===== src/rtl/uart_pkg.sv =====
// Shared constants, state encoding and elaboration-time helpers for the UART blocks.
package uart_pkg;

  localparam int unsigned PARITY_NONE = 0;
  localparam int unsigned PARITY_EVEN = 1;
  localparam int unsigned PARITY_ODD  = 2;

  typedef enum logic [2:0] {
    ST_IDLE   = 3'd0,
    ST_START  = 3'd1,
    ST_DATA   = 3'd2,
    ST_PARITY = 3'd3,
    ST_STOP   = 3'd4
  } rx_state_e;

  // Oversample tick divider, rounded to nearest, never below 1.
  function automatic int unsigned calc_div(input int unsigned clk_hz,
                                           input int unsigned baud,
                                           input int unsigned ovs);
    longint unsigned den;
    longint unsigned q;
    den = 64'(baud) * 64'(ovs);
    if (den == 0) return 1;
    q = (64'(clk_hz) + den / 2) / den;
    return (q == 0) ? 1 : 32'(q);
  endfunction

  // Bits needed to count 0..v-1, at least 1.
  function automatic int unsigned clog2(input int unsigned v);
    int unsigned r;
    r = 1;
    for (int i = 1; i < 32; i++)
      if ((64'(1) << i) < 64'(v)) r = 32'(i + 1);
    return r;
  endfunction

endpackage


===== src/rtl/uart_baud_tick.sv =====
// Free-running divider producing a one-cycle tick every DIV clocks; clr restarts the count.
module uart_baud_tick
  import uart_pkg::*;
#(
  parameter int unsigned DIV = 1
) (
  input  logic clk_i,
  input  logic rst_i,
  input  logic clr_i,
  output logic tick_o
);

  localparam int unsigned CW = clog2(DIV);

  logic [CW-1:0] cnt_q;
  logic          tick_q;

  // Divider counter with registered tick; held at zero while cleared.
  always_ff @(posedge clk_i or posedge rst_i) begin
    if (rst_i) begin
      cnt_q  <= '0;
      tick_q <= 1'b0;
    end else if (clr_i) begin
      cnt_q  <= '0;
      tick_q <= 1'b0;
    end else if (cnt_q == CW'(DIV - 1)) begin
      cnt_q  <= '0;
      tick_q <= 1'b1;
    end else begin
      cnt_q  <= cnt_q + CW'(1);
      tick_q <= 1'b0;
    end
  end

  assign tick_o = tick_q;

endmodule


===== src/rtl/uart_rx_ovs.sv =====
// Oversampling UART receiver: synchroniser, 3-sample majority vote, framing FSM
// and a valid/ready holding register with overrun indication.
module uart_rx_ovs
  import uart_pkg::*;
#(
  parameter int unsigned SYS_CLK_FREQ = 200_000_000,
  parameter int unsigned BAUD_RATE    = 19200,
  parameter int unsigned FRAME_WIDTH  = 8,
  parameter int unsigned OVERSAMPLE   = 16,
  parameter int unsigned PARITY_MODE  = 0,
  parameter int unsigned STOP_BITS    = 1
) (
  input  logic                   sys_clk,
  input  logic                   reset,
  input  logic                   rx,
  output logic [0:FRAME_WIDTH-1] dout,
  output logic                   so,
  input  logic                   ro,
  output logic                   parity_err,
  output logic                   frame_err,
  output logic                   overrun
);

  localparam int unsigned DIV = calc_div(SYS_CLK_FREQ, BAUD_RATE, OVERSAMPLE);
  localparam int unsigned M   = OVERSAMPLE / 2;
  localparam int unsigned TW  = clog2(OVERSAMPLE);
  localparam int unsigned BW  = clog2(FRAME_WIDTH);

  logic                   rx_m_q, rx_s_q;
  logic [1:0]             settle_q;
  logic                   armed_q;
  rx_state_e              state_q;
  logic [TW-1:0]          t_q;
  logic [BW-1:0]          bit_q;
  logic                   s0_q, s1_q;
  logic [0:FRAME_WIDTH-1] data_q;
  logic                   perr_q, ferr_q;
  logic [0:FRAME_WIDTH-1] dout_q;
  logic                   so_q, pe_q, fe_q, ov_q;

  logic tick, vote, decide, bit_end, par_exp, done;

  // Tick counter only runs while a character is being framed.
  uart_baud_tick #(.DIV(DIV)) u_tick (
    .clk_i  (sys_clk),
    .rst_i  (reset),
    .clr_i  (state_q == ST_IDLE),
    .tick_o (tick)
  );

  assign vote    = (s0_q & s1_q) | (s0_q & rx_s_q) | (s1_q & rx_s_q);
  assign decide  = tick && (t_q == TW'(M + 1));
  assign bit_end = tick && (t_q == TW'(OVERSAMPLE - 1));
  assign par_exp = (PARITY_MODE == PARITY_ODD) ? ~(^data_q) : ^data_q;
  assign done    = (state_q == ST_STOP) && decide && (bit_q == BW'(STOP_BITS - 1));

  // Two-flop synchroniser; settle_q marks when rx_s carries post-reset line data.
  always_ff @(posedge sys_clk or posedge reset) begin
    if (reset) begin
      rx_m_q   <= 1'b1;
      rx_s_q   <= 1'b1;
      settle_q <= '0;
    end else begin
      rx_m_q   <= rx;
      rx_s_q   <= rx_m_q;
      settle_q <= {settle_q[0], 1'b1};
    end
  end

  // Framing FSM with in-bit tick counter and vote sample capture.
  always_ff @(posedge sys_clk or posedge reset) begin
    if (reset) begin
      state_q <= ST_IDLE;
      armed_q <= 1'b0;
      t_q     <= '0;
      bit_q   <= '0;
      s0_q    <= 1'b1;
      s1_q    <= 1'b1;
      data_q  <= '0;
      perr_q  <= 1'b0;
      ferr_q  <= 1'b0;
    end else begin
      if (tick) begin
        if (t_q == TW'(M - 1)) s0_q <= rx_s_q;
        if (t_q == TW'(M))     s1_q <= rx_s_q;
        t_q <= (t_q == TW'(OVERSAMPLE - 1)) ? '0 : t_q + TW'(1);
      end
      unique case (state_q)
        ST_IDLE: begin
          t_q    <= '0;
          bit_q  <= '0;
          perr_q <= 1'b0;
          ferr_q <= 1'b0;
          // A start needs a high level seen first, so a stuck-low line is ignored.
          if (armed_q && !rx_s_q) begin
            state_q <= ST_START;
            armed_q <= 1'b0;
          end else if (settle_q[1] && rx_s_q) begin
            armed_q <= 1'b1;
          end
        end
        ST_START: begin
          if (decide && vote)  state_q <= ST_IDLE;
          else if (bit_end)    state_q <= ST_DATA;
        end
        ST_DATA: begin
          if (decide) data_q <= {vote, data_q[0:FRAME_WIDTH-2]};
          if (bit_end) begin
            if (bit_q == BW'(FRAME_WIDTH - 1)) begin
              bit_q   <= '0;
              state_q <= (PARITY_MODE != PARITY_NONE) ? ST_PARITY : ST_STOP;
            end else begin
              bit_q <= bit_q + BW'(1);
            end
          end
        end
        ST_PARITY: begin
          if (decide && (vote != par_exp)) perr_q <= 1'b1;
          if (bit_end) state_q <= ST_STOP;
        end
        ST_STOP: begin
          // Leave at the last stop decision so a following start edge is not missed.
          if (decide) begin
            if (!vote) ferr_q <= 1'b1;
            if (bit_q == BW'(STOP_BITS - 1)) state_q <= ST_IDLE;
            else                             bit_q   <= bit_q + BW'(1);
          end
        end
        default: state_q <= ST_IDLE;
      endcase
    end
  end

  // Holding register: load when empty or draining, otherwise drop and flag overrun.
  always_ff @(posedge sys_clk or posedge reset) begin
    if (reset) begin
      dout_q <= '0;
      so_q   <= 1'b0;
      pe_q   <= 1'b0;
      fe_q   <= 1'b0;
      ov_q   <= 1'b0;
    end else begin
      ov_q <= 1'b0;
      if (done) begin
        if (!so_q || ro) begin
          dout_q <= data_q;
          pe_q   <= perr_q;
          fe_q   <= ferr_q | ~vote;
          so_q   <= 1'b1;
        end else begin
          ov_q <= 1'b1;
        end
      end else if (so_q && ro) begin
        so_q <= 1'b0;
      end
    end
  end

  assign dout       = dout_q;
  assign so         = so_q;
  assign parity_err = pe_q;
  assign frame_err  = fe_q;
  assign overrun    = ov_q;

endmodule


===== config.mk =====
export PLATFORM = ihp-sg13g2
export DESIGN_NAME = uart_rx_ovs
export DESIGN_NICKNAME = d
export VERILOG_FILES = /design/src/rtl/uart_pkg.sv /design/src/rtl/uart_baud_tick.sv /design/src/rtl/uart_rx_ovs.sv
export SDC_FILE = /design/constraint.sdc
export NUM_CORES = 1
export LEC_CHECK = 0
export BUFFER_PORTS_ARGS = -buffer_cell sg13g2_buf_2
export CORE_MARGIN = 20
export CORE_UTILIZATION = 58
export CTS_CLUSTER_DIAMETER = 100
export DETAILED_ROUTE_END_ITERATION = 16
export PLACE_DENSITY_LB_ADDON = 0.25
export SLEW_MARGIN = 10
export SYNTH_ARGS = -nofsm -noshare
export SYNTH_HDL_FRONTEND = slang
export SYNTH_SLANG_ARGS = --single-unit

===== constraint.sdc =====
create_clock -name sys_clk -period 1.5 [get_ports sys_clk]
set_input_delay 0.3 -clock sys_clk [delete_from_list [all_inputs] [get_ports sys_clk]]
set_output_delay 0.3 -clock sys_clk [all_outputs]
set_load 0.1 [all_outputs]

==> impl_metrics.ini, run 1 <==
[die]
die_w_um = 124
dieArea_sq_um = 15400
rows = 21
coreArea_sq_um = 6630
start_util = 0.620
tap_cells = 0
die_h_um = 124
pin_count = 16

[critical_path]
cp.arrival_ns = 1.43
critPathMaxFanout = 8
crit_family = simple AND/OR/NAND/NOR gates
cp.depth = 5
cp-start-kind = flop
r2r_cells = 5
cpPeakStageDelay_ns = 0.25
worst-path-buf-inv = 1
worstSetupPathType = reg -> reg
crit_slowest_cell = dfrbpq_1
crit_chain = nand2b_1 > nor4_2 > nor2b_1 > buf_1 > mux2_1
cp.required_ns = 1.61
endpoint_kind = flop

[sta]
rsz0062_at_grt = no
fanout_violations = 0
worst_pin_slew_ns = 0.329
setup_viol = 0
fin_hold_ws_ns = 0.176
max_freq_mhz = 759
final_max_slew_viol_count = 0
max_slew_margin = 0.869
period_share = 0.879
period_minus_slack_ns = 1.32
hold_violations = 0
clock_skew_ns = 0.00742
final.setup.tns_ns = 0

[grt]
grt_pass1_vias = 1570
grt.total_usage = 0.0555
grt_max_degree = 9
antenna_found_initial = 0
grt_pass1_wl_um = 9610
grt-ovfl-total = 0

[yosys]
synth_nets = 208
synth.top_cell.area_share = 0.596
synth_cell_type_count = 28
ys_seq_area_frac = 0.596
synth_area_sq_um = 4110
netlist_instances = 204
synth_seq_cells = 50
yosys.area.top_type = dfrbpq_1
ys.flop_type = dfrbpq_1
synthTopCellsByArea = dfrbpq_1 (60%), mux2_1 (8.4%), xnor2_1 (4.6%)
ys_warn_count = 1
syn_area_per_cell_sq_um = 20.1

[finish]
nFillCells = 291
nNetsFinal = 250
drive_gt1_frac = 0.124
fin_util = 0.682
num_antenna_cells = 0
syn_to_final_growth_pct = 10.0

[power_and_ir_drop]
powerDensity_nw_per_um2 = 608
ir_drop_mv = 4.09
p_leak_uw = 0.158
p_total_uw = 2750

[drt]
drt.antenna.violating_nets = 0
num_vias = 1535
drt_iter0_markers = 98
vias_per_cell = 6.14
remaining_drc_errors = 0
routed_wl_um = 5820
drtPass1Iterations = 4
wl_per_cell_um = 23.3

[min_path]
hp-class = in -> reg
holdPathStages = 2

[clocking]
cts_tree = built
cts_buffer_depth = 2
htreeDepth = 3
cts_setup_buffers = 0
clock-sinks = 50
clock_latency_ns = 0.23
clockRootBuffer = buf_4
clk_pin_slew_ns = 0.05
cts_made_buffers = 9

[status]
status = finished, final reports clean

[place]
port_buffers = 15
place_congestion = 0.472
post-dp-hpwl_um = 4400

[run]
max-cap-violations = 0
[area by class of cell]
| cell class | count | area, sq um | share of cell area |
|---|---|---|---|
| flip-flops and latches | 50 | 2450 | 0.542 |
| multi-input cells | 139 | 1550 | 0.344 |
| repair buffers | 35 | 290 | 0.0642 |
| clock buffers | 9 | 131 | 0.0289 |
| inverters | 10 | 54.4 | 0.0120 |
| clock inverters | 6 | 32.7 | 0.00723 |
| tie cells | 1 | 7.26 | 0.00161 |
[synth_stat cells, types with 2 or more instances]
library cell and count:
nand2b_1 4, nand4_1 4, buf_1 2, or2_1 2, a21oi_1 7, nor4_1 6, nand2_1 8, inv_1 10
a21o_1 3, a22oi_1 2, nand3_1 8, o21ai_1 8, mux2_1 19, nor3_1 3, nor2b_1 10, or3_1 2
dfrbpq_1 50, nor2_1 24, xnor2_1 13, and2_1 5, xor2_1 7
[cell families (layout without fill, tap and decap cells)]
kind of cell,after synthesis,count (layout),share of synthesized area
AO/OA/AOI/OAI,20,20,0.0477
XOR/XNOR,20,20,0.0707
buffers and inverters,14,60,0.0261
flip-flops,50,50,0.596
multiplexers,19,19,0.0839
other,1,1,0.00177
AND/OR/NAND/NOR,80,80,0.174
[layout by cell type (no fill, tap or decap), drive strengths merged, types with 2 or more instances in the layout]
master	n
nor3	4
xor2	7
inv	16
a22oi	2
nand4	4
or3	2
nand2	8
or2	2
nor2b	10
dfrbpq	50
a21oi	7
buf	44
a21o	3
mux2	19
xnor2	13
and2	5
nand3	8
nor4	6
nand2b	4
o21ai	8
nor2	24
[final timing paths]
check	slack (ns)	to	start
max	0.18	data_q[3]$_DFFE_PP0P_	state_q[2]$_DFFE_PP0P_
min	0.18	rx_m_q$_DFF_PP1_	rx
max reg2reg	0.18	data_q[3]$_DFFE_PP0P_	state_q[2]$_DFFE_PP0P_
min reg2reg	0.20	settle_q[1]$_DFF_PP0_	settle_q[0]$_DFF_PP0_
max in group asynchronous	0.70	rx_s_q$_DFF_PP1_	reset
min in group asynchronous	0.41	u_tick.cnt_q[4]$_DFF_PP0_	reset
[per-stage QoR]
stage / cells / cell area (sq um) / setup slack, ns
CTS: 250 / 4510 / 0.143
detailed placement: 235 / 4350 / 0.146
global placement: 235 / 4350 / 0.210
floorplan: 204 / 4110 / 0.118
finish: 250 / 4520 / 0.182
global route: 250 / 4520 / 0.0791
[layer usage]
layer,GRT usage,routed length [um],up-vias
Metal5,0,0,-
Metal3,0.0845,2410,24
Metal2,0.145,3310,694
Metal4,0,92,0
Metal1,-,-,817
[worst reg2reg max path: cells and delay by family, from the launching register on]
family                 cells  stage delay, ns
buffers and inverters      1            0.22
DFF                        1            0.25
and+or+nand+nor            3            0.53
muxes                      1            0.21
[sequential cells by signal, summed over array words and instances (netlist names)]
signal and cells:
parity_err 1, s0_q 1, so 1, u_tick.cnt_q 10, state_q 3, frame_err 1, armed_q 1, data_q 8
bit_q 3, rx_m_q 1, perr_q 1, settle_q 2, rx_s_q 1, u_tick.tick_o 1, ferr_q 1, t_q 4
s1_q 1, dout 8, overrun 1
[what timing repair did]
action,CTS,global route
endpoints found under the hold margin,0,0
endpoints found under the setup margin,0,7
hold buffers,0,0
gates resized for setup,0,1
[power by group]
part | total (uW) | internal [uW] | switching [uW]
logic | 261 | 113 | 148
registers | 1970 | 1920 | 53.0
clock network | 516 | 233 | 283
total | 2750 | 2260 | 484
Note: power is estimated with default switching activity, not from simulation.
==> run 2: changes to the inputs <==
--- a/config.mk
+++ b/config.mk
@@ -6,7 +6,6 @@
 export NUM_CORES = 1
 export LEC_CHECK = 0
 export BUFFER_PORTS_ARGS = -buffer_cell sg13g2_buf_2
-export CORE_MARGIN = 20
 export CORE_UTILIZATION = 58
 export CTS_CLUSTER_DIAMETER = 100
 export DETAILED_ROUTE_END_ITERATION = 16
==> run 2 against run 1 <==
Against the previous run: largest power group unchanged; global-route usage up 0.72 points; core utilization down 0.082 points; wire length up 0.21%; die area down 7.9%; first-iteration DRC count increased by 9.2%; sequential power is essentially flat; largest cell class unchanged.
==> impl_metrics.ini, run 2 (synthesis gave the netlist of run 1 again) <==
[sta]
worst_pin_slew_ns = 0.318
fanout_violations = 0
final_max_slew_viol_count = 0
period_share = 0.934
clock_skew_ns = 0.00531
rsz0062_at_grt = no
setup_viol = 0
period_minus_slack_ns = 1.40
max_freq_mhz = 714
final.setup.tns_ns = 0
hold_violations = 0
max_slew_margin = 0.873

[power_and_ir_drop]
p_sw_uw = 490
p_total_uw = 2750
ir_drop_mv = 6.54
combPwrFrac = 0.095
seqPwrFrac = 0.716
p_leak_uw = 0.154
powerDensity_nw_per_um2 = 609
pwr-share-clk = 0.189
switching_share = 0.178
intPower_uw = 2260

[critical_path]
worstSetupPathType = reg -> reg
crit_chain = nand2b_1 > nor4_1 > nor2b_1 > buf_1 > mux2_1
cp-start-kind = flop
r2r_cells = 5
critPathMaxFanout = 8
worst-path-buf-inv = 1
endpoint_kind = flop
cp.arrival_ns = 1.51
cpPeakStageDelay_ns = 0.25
r2r-start = state_q[2]$_DFFE_PP0P_
timing.rr.end = data_q[2]$_DFFE_PP0P_
cp.required_ns = 1.61
crit_slowest_cell = nor4_1
r2r_setup_slack_ns = 0.1
crit_family = simple AND/OR/NAND/NOR gates

[finish]
final_common_cell = dfrbpq_1
largest_register_ffs = 10
fin_util = 0.681
syn_to_final_growth_pct = 9.89
instances_no_fill = 249
design_area_sq_um = 4510
nNetsFinal = 249
nFillCells = 313
regMostFlops = u_tick.cnt_q
drive_gt1_frac = 0.116
most-common-layout-cells = dfrbpq_1 (50), nor2_1 (24), mux2_1 (19)
num_antenna_cells = 0

[clocking]
clockRootBuffer = buf_4
cts_setup_buffers = 0
clk_pin_slew_ns = 0.05
cts_made_buffers = 9
cts_tree = built
clock-sinks = 50
htreeDepth = 3
cts_resized = 0
cts_buffer_depth = 2
hold_buffers = 0
clock_latency_ns = 0.23

[drt]
num_vias = 1571
wl_metal3_um = 2300
wl_per_cell_um = 23.4
routedLengthmetal2_um = 3360
drtPass1Iterations = 4
routed_wl_um = 5830
wl_metal4_um = 162
remaining_drc_errors = 0
vias_per_cell = 6.31
drt.antenna.violating_nets = 0
drt_iter0_markers = 107

[die]
coreArea_sq_um = 6630
tap_cells = 0
pin_count = 16
die_h_um = 119
dieArea_sq_um = 14200
start_util = 0.620
rows = 21
die_w_um = 119

[place]
placed_cell_area_sq_um = 4350
place_congestion = 0.453
post-dp-hpwl_um = 4520
port_buffers = 15
placed_cells = 234

[grt]
grt-ovfl-total = 0
grt.total_usage = 0.0626
grt_max_degree = 9
antenna_found_initial = 0
grt_pass1_vias = 1615
grt_pass1_wl_um = 9890

[run]
max-cap-violations = 0

[min_path]
worst_hold_startpoint = rx
hold_end = rx_m_q$_DFF_PP1_
holdPathStages = 2
hp-class = in -> reg

[status]
status = finished, final reports clean
-- run 2: cell types whose count changed in the layout (fill, tap and decap cells not counted), sizes merged --
cell	previous run	this run
buf	44	43
-- run 2: how the worst max path moves through the flow --
stage | startpoint | endpoint | slack (ns) | cells past startpoint
finish | state_q[2]$_DFFE_PP0P_ | data_q[2]$_DFFE_PP0P_ | 0.1 | 5
global route | state_q[2]$_DFFE_PP0P_ | data_q[7]$_DFFE_PP0P_ | 0.02 | 5
CTS | state_q[2]$_DFFE_PP0P_ | data_q[2]$_DFFE_PP0P_ | 0.12 | 5
detailed placement | state_q[2]$_DFFE_PP0P_ | data_q[4]$_DFFE_PP0P_ | 0.14 | 5
global placement | state_q[2]$_DFFE_PP0P_ | data_q[5]$_DFFE_PP0P_ | 0.21 | 5
floorplan | reset | armed_q$_DFFE_PP0P_ | 0.12 | 1
-- run 2: worst reg2reg max path: stages, from the launching register on --
cell	delay (ns)
dfrbpq_1	0.24
nand2b_1	0.17
nor4_1	0.25
nor2b_1	0.19
buf_1	0.23
mux2_1	0.21
-- run 2: metal layers --
layer   vias up  GRT usage  share of wire
Metal1      828          -              -
Metal2      703      0.176           0.58
Metal3       40     0.0846           0.40
Metal4        0    0.00167          0.028
Metal5        -          0              0
-- run 2: area by class of cell --
type / count / area (sq um) / area share
flip-flops and latches: 50 / 2450 / 0.543
inverters: 10 / 54.4 / 0.0121
multi-input cells: 139 / 1540 / 0.342
clock inverters: 6 / 32.7 / 0.00723
clock buffers: 9 / 131 / 0.0289
tie cells: 1 / 7.26 / 0.00161
repair buffers: 34 / 296 / 0.0655
-- run 2: power by group through the flow --
stage	clock (uW)	combinational (uW)	sequential, uW
2_1_floorplan	0	188	1980
3_3_place_gp	0	245	1990
3_5_place_dp	0	258	1990
4_1_cts	535	259	1970
5_1_grt	582	294	1970
6_report	520	261	1970
-- run 2: through the flow --
stage / hold slack, ns / worst slack [ns]
6_report: 0.176 / 0.0994
5_1_grt: 0.158 / 0.0183
4_1_cts: 0.167 / 0.120
3_5_place_dp: 0.186 / 0.136
3_3_place_gp: 0.185 / 0.206
2_1_floorplan: 0.184 / 0.118
==> run 3: changes to the inputs <==
--- a/config.mk
+++ b/config.mk
@@ -5,10 +5,12 @@
 export SDC_FILE = /design/constraint.sdc
 export NUM_CORES = 1
 export LEC_CHECK = 0
-export BUFFER_PORTS_ARGS = -buffer_cell sg13g2_buf_2
-export CORE_UTILIZATION = 58
+export CELL_PAD_IN_SITES_DETAIL_PLACEMENT = 0
+export CELL_PAD_IN_SITES_GLOBAL_PLACEMENT = 1
+export CORE_UTILIZATION = 51
 export CTS_CLUSTER_DIAMETER = 100
 export DETAILED_ROUTE_END_ITERATION = 16
+export DONT_BUFFER_PORTS = 1
 export PLACE_DENSITY_LB_ADDON = 0.25
 export SLEW_MARGIN = 10
 export SYNTH_ARGS = -nofsm -noshare
==> run 3 against run 2 <==
Against the previous run: core utilization decreased by 12 points; wire length decreased by 4.3%; maximum frequency increased by 7.0%; total power increased by 0.27%; largest power group unchanged; clock power increased by 2%; clock skew increased by 0.0016 ns; register-to-register slack improved by 0.09 ns; non-clock buffer count decreased by 17; final area decreased by 3.4%.
==> impl_metrics.ini, run 3 (synthesis gave the netlist of run 1 again) <==
[status]
status = finished, final reports clean

[finish]
nNetsFinal = 232
final_common_cell = dfrbpq_1
syn_to_final_growth_pct = 6.14
num_antenna_cells = 0
most-common-layout-cells = dfrbpq_1 (50), nor2_1 (24), mux2_1 (19)
multi_input_area_sq_um = 1550
regMostFlops = u_tick.cnt_q
drive_gt1_frac = 0.0647
nFillCells = 423
largest_register_ffs = 10
regArea_sq_um = 2450
instances_no_fill = 232

[clocking]
clockRootBuffer = buf_4
cts_buffer_depth = 2
htreeDepth = 3
hold_buffers = 0
clk_pin_slew_ns = 0.05
clock_latency_ns = 0.24
cts_tree = built
clock-sinks = 50
cts_resized = 0
cts_made_buffers = 9
cts_setup_buffers = 0

[die]
pin_count = 16
dieArea_sq_um = 15600
start_util = 0.529
tap_cells = 0
coreArea_sq_um = 7760
die_w_um = 125
rows = 23
die_h_um = 125

[sta]
clock_skew_ns = 0.00689
final.setup.tns_ns = 0
fanout_violations = 0
setup_viol = 0
rsz0062_at_grt = no
period_share = 0.873
period_minus_slack_ns = 1.31
worst_pin_slew_ns = 0.439
final_max_slew_viol_count = 0
hold_violations = 0
max_freq_mhz = 764
max_slew_margin = 0.825

[place]
post-dp-hpwl_um = 4070
placed_cells = 217
place_congestion = 0.436
port_buffers = 0

[drt]
wl_metal3_um = 2340
drt.antenna.violating_nets = 0
routed_wl_um = 5580
wl_metal4_um = 92
vias_per_cell = 6.31
drtPass1Iterations = 4
remaining_drc_errors = 0
routedLengthmetal2_um = 3150
wl_per_cell_um = 24.0
num_vias = 1463
highest_layer = Metal4
drt_iter0_markers = 55

[power_and_ir_drop]
ir_drop_mv = 4.02
p_leak_uw = 0.229
powerDensity_nw_per_um2 = 632

[critical_path]
worstSetupPathType = reg -> reg
timing.critical_path.from = t_q[0]$_DFFE_PP0P_
cp-start-kind = flop
critPathMaxFanout = 8
endpoint_kind = flop
cp.arrival_ns = 1.43
r2r-start = t_q[0]$_DFFE_PP0P_
cp.required_ns = 1.62

[grt]
grt_max_degree = 9
antenna_found_initial = 0
grt.total_usage = 0.0551
grt_pass1_wl_um = 9350
grt-ovfl-total = 0
grt_pass1_vias = 1563

[min_path]
worst_hold_startpoint = rx
hp-class = in -> reg

[run]
max-cap-violations = 0
-- run 3: cell types whose count changed in the layout (fill, tap and decap cells not counted), sizes merged --
| cell | previous run | this run |
|---|---|---|
| buf | 43 | 26 |
-- run 3: metrics by stage --
step                total power, uW  cell area, sq um   util  worst slack [ns]  hold WS [ns]
floorplan                      2170              4110      -             0.118         0.184
global placement               2230              4190  0.539             0.198         0.185
detailed placement             2250              4190  0.539             0.139         0.184
CTS                            2780              4350  0.560             0.125         0.103
global route                   2870              4360  0.562            0.0979        0.0863
finish                         2760              4360  0.562             0.191         0.111
-- run 3: final cells by class --
type	count	share of cell area
clock buffers	9	0.0300
inverters	10	0.0125
tie cells	1	0.00166
clock inverters	6	0.00749
flip-flops and latches	50	0.562
multi-input cells	139	0.357
repair buffers	17	0.0300
-- run 3: power by group --
group          total, uW  internal, uW  switching, uW
logic                252           110            142
clock network        532           233            298
registers           1970          1920           57.6
-- run 3: path summary, 6_finish.rpt --
| path | to | slack [ns] | cells past startpoint |
|---|---|---|---|
| setup / recovery | data_q[1]$_DFFE_PP0P_ | 0.19 | 5 |
| hold / removal | rx_m_q$_DFF_PP1_ | 0.11 | 1 |
| setup reg to reg | data_q[1]$_DFFE_PP0P_ | 0.19 | 5 |
| hold reg to reg | settle_q[1]$_DFF_PP0_ | 0.19 | 0 |
| max in group asynchronous | dout[0]$_DFFE_PP0P_ | 0.71 | 3 |
| min in group asynchronous | dout[3]$_DFFE_PP0P_ | 0.33 | 1 |
-- run 3: metal layers --
metal / GRT usage / vias up
Metal3: 0.0807 / 23
Metal4: 0 / 0
Metal5: 0 / -
Metal2: 0.148 / 658
Metal1: - / 782
-- run 3: worst max-delay path, cell delays in order, from the launching register on --
cell      delay [ns]
dfrbpq_1        0.23
nand2_1         0.18
nor4_2          0.21
nor2b_1         0.16
buf_1           0.21
mux2_1          0.21
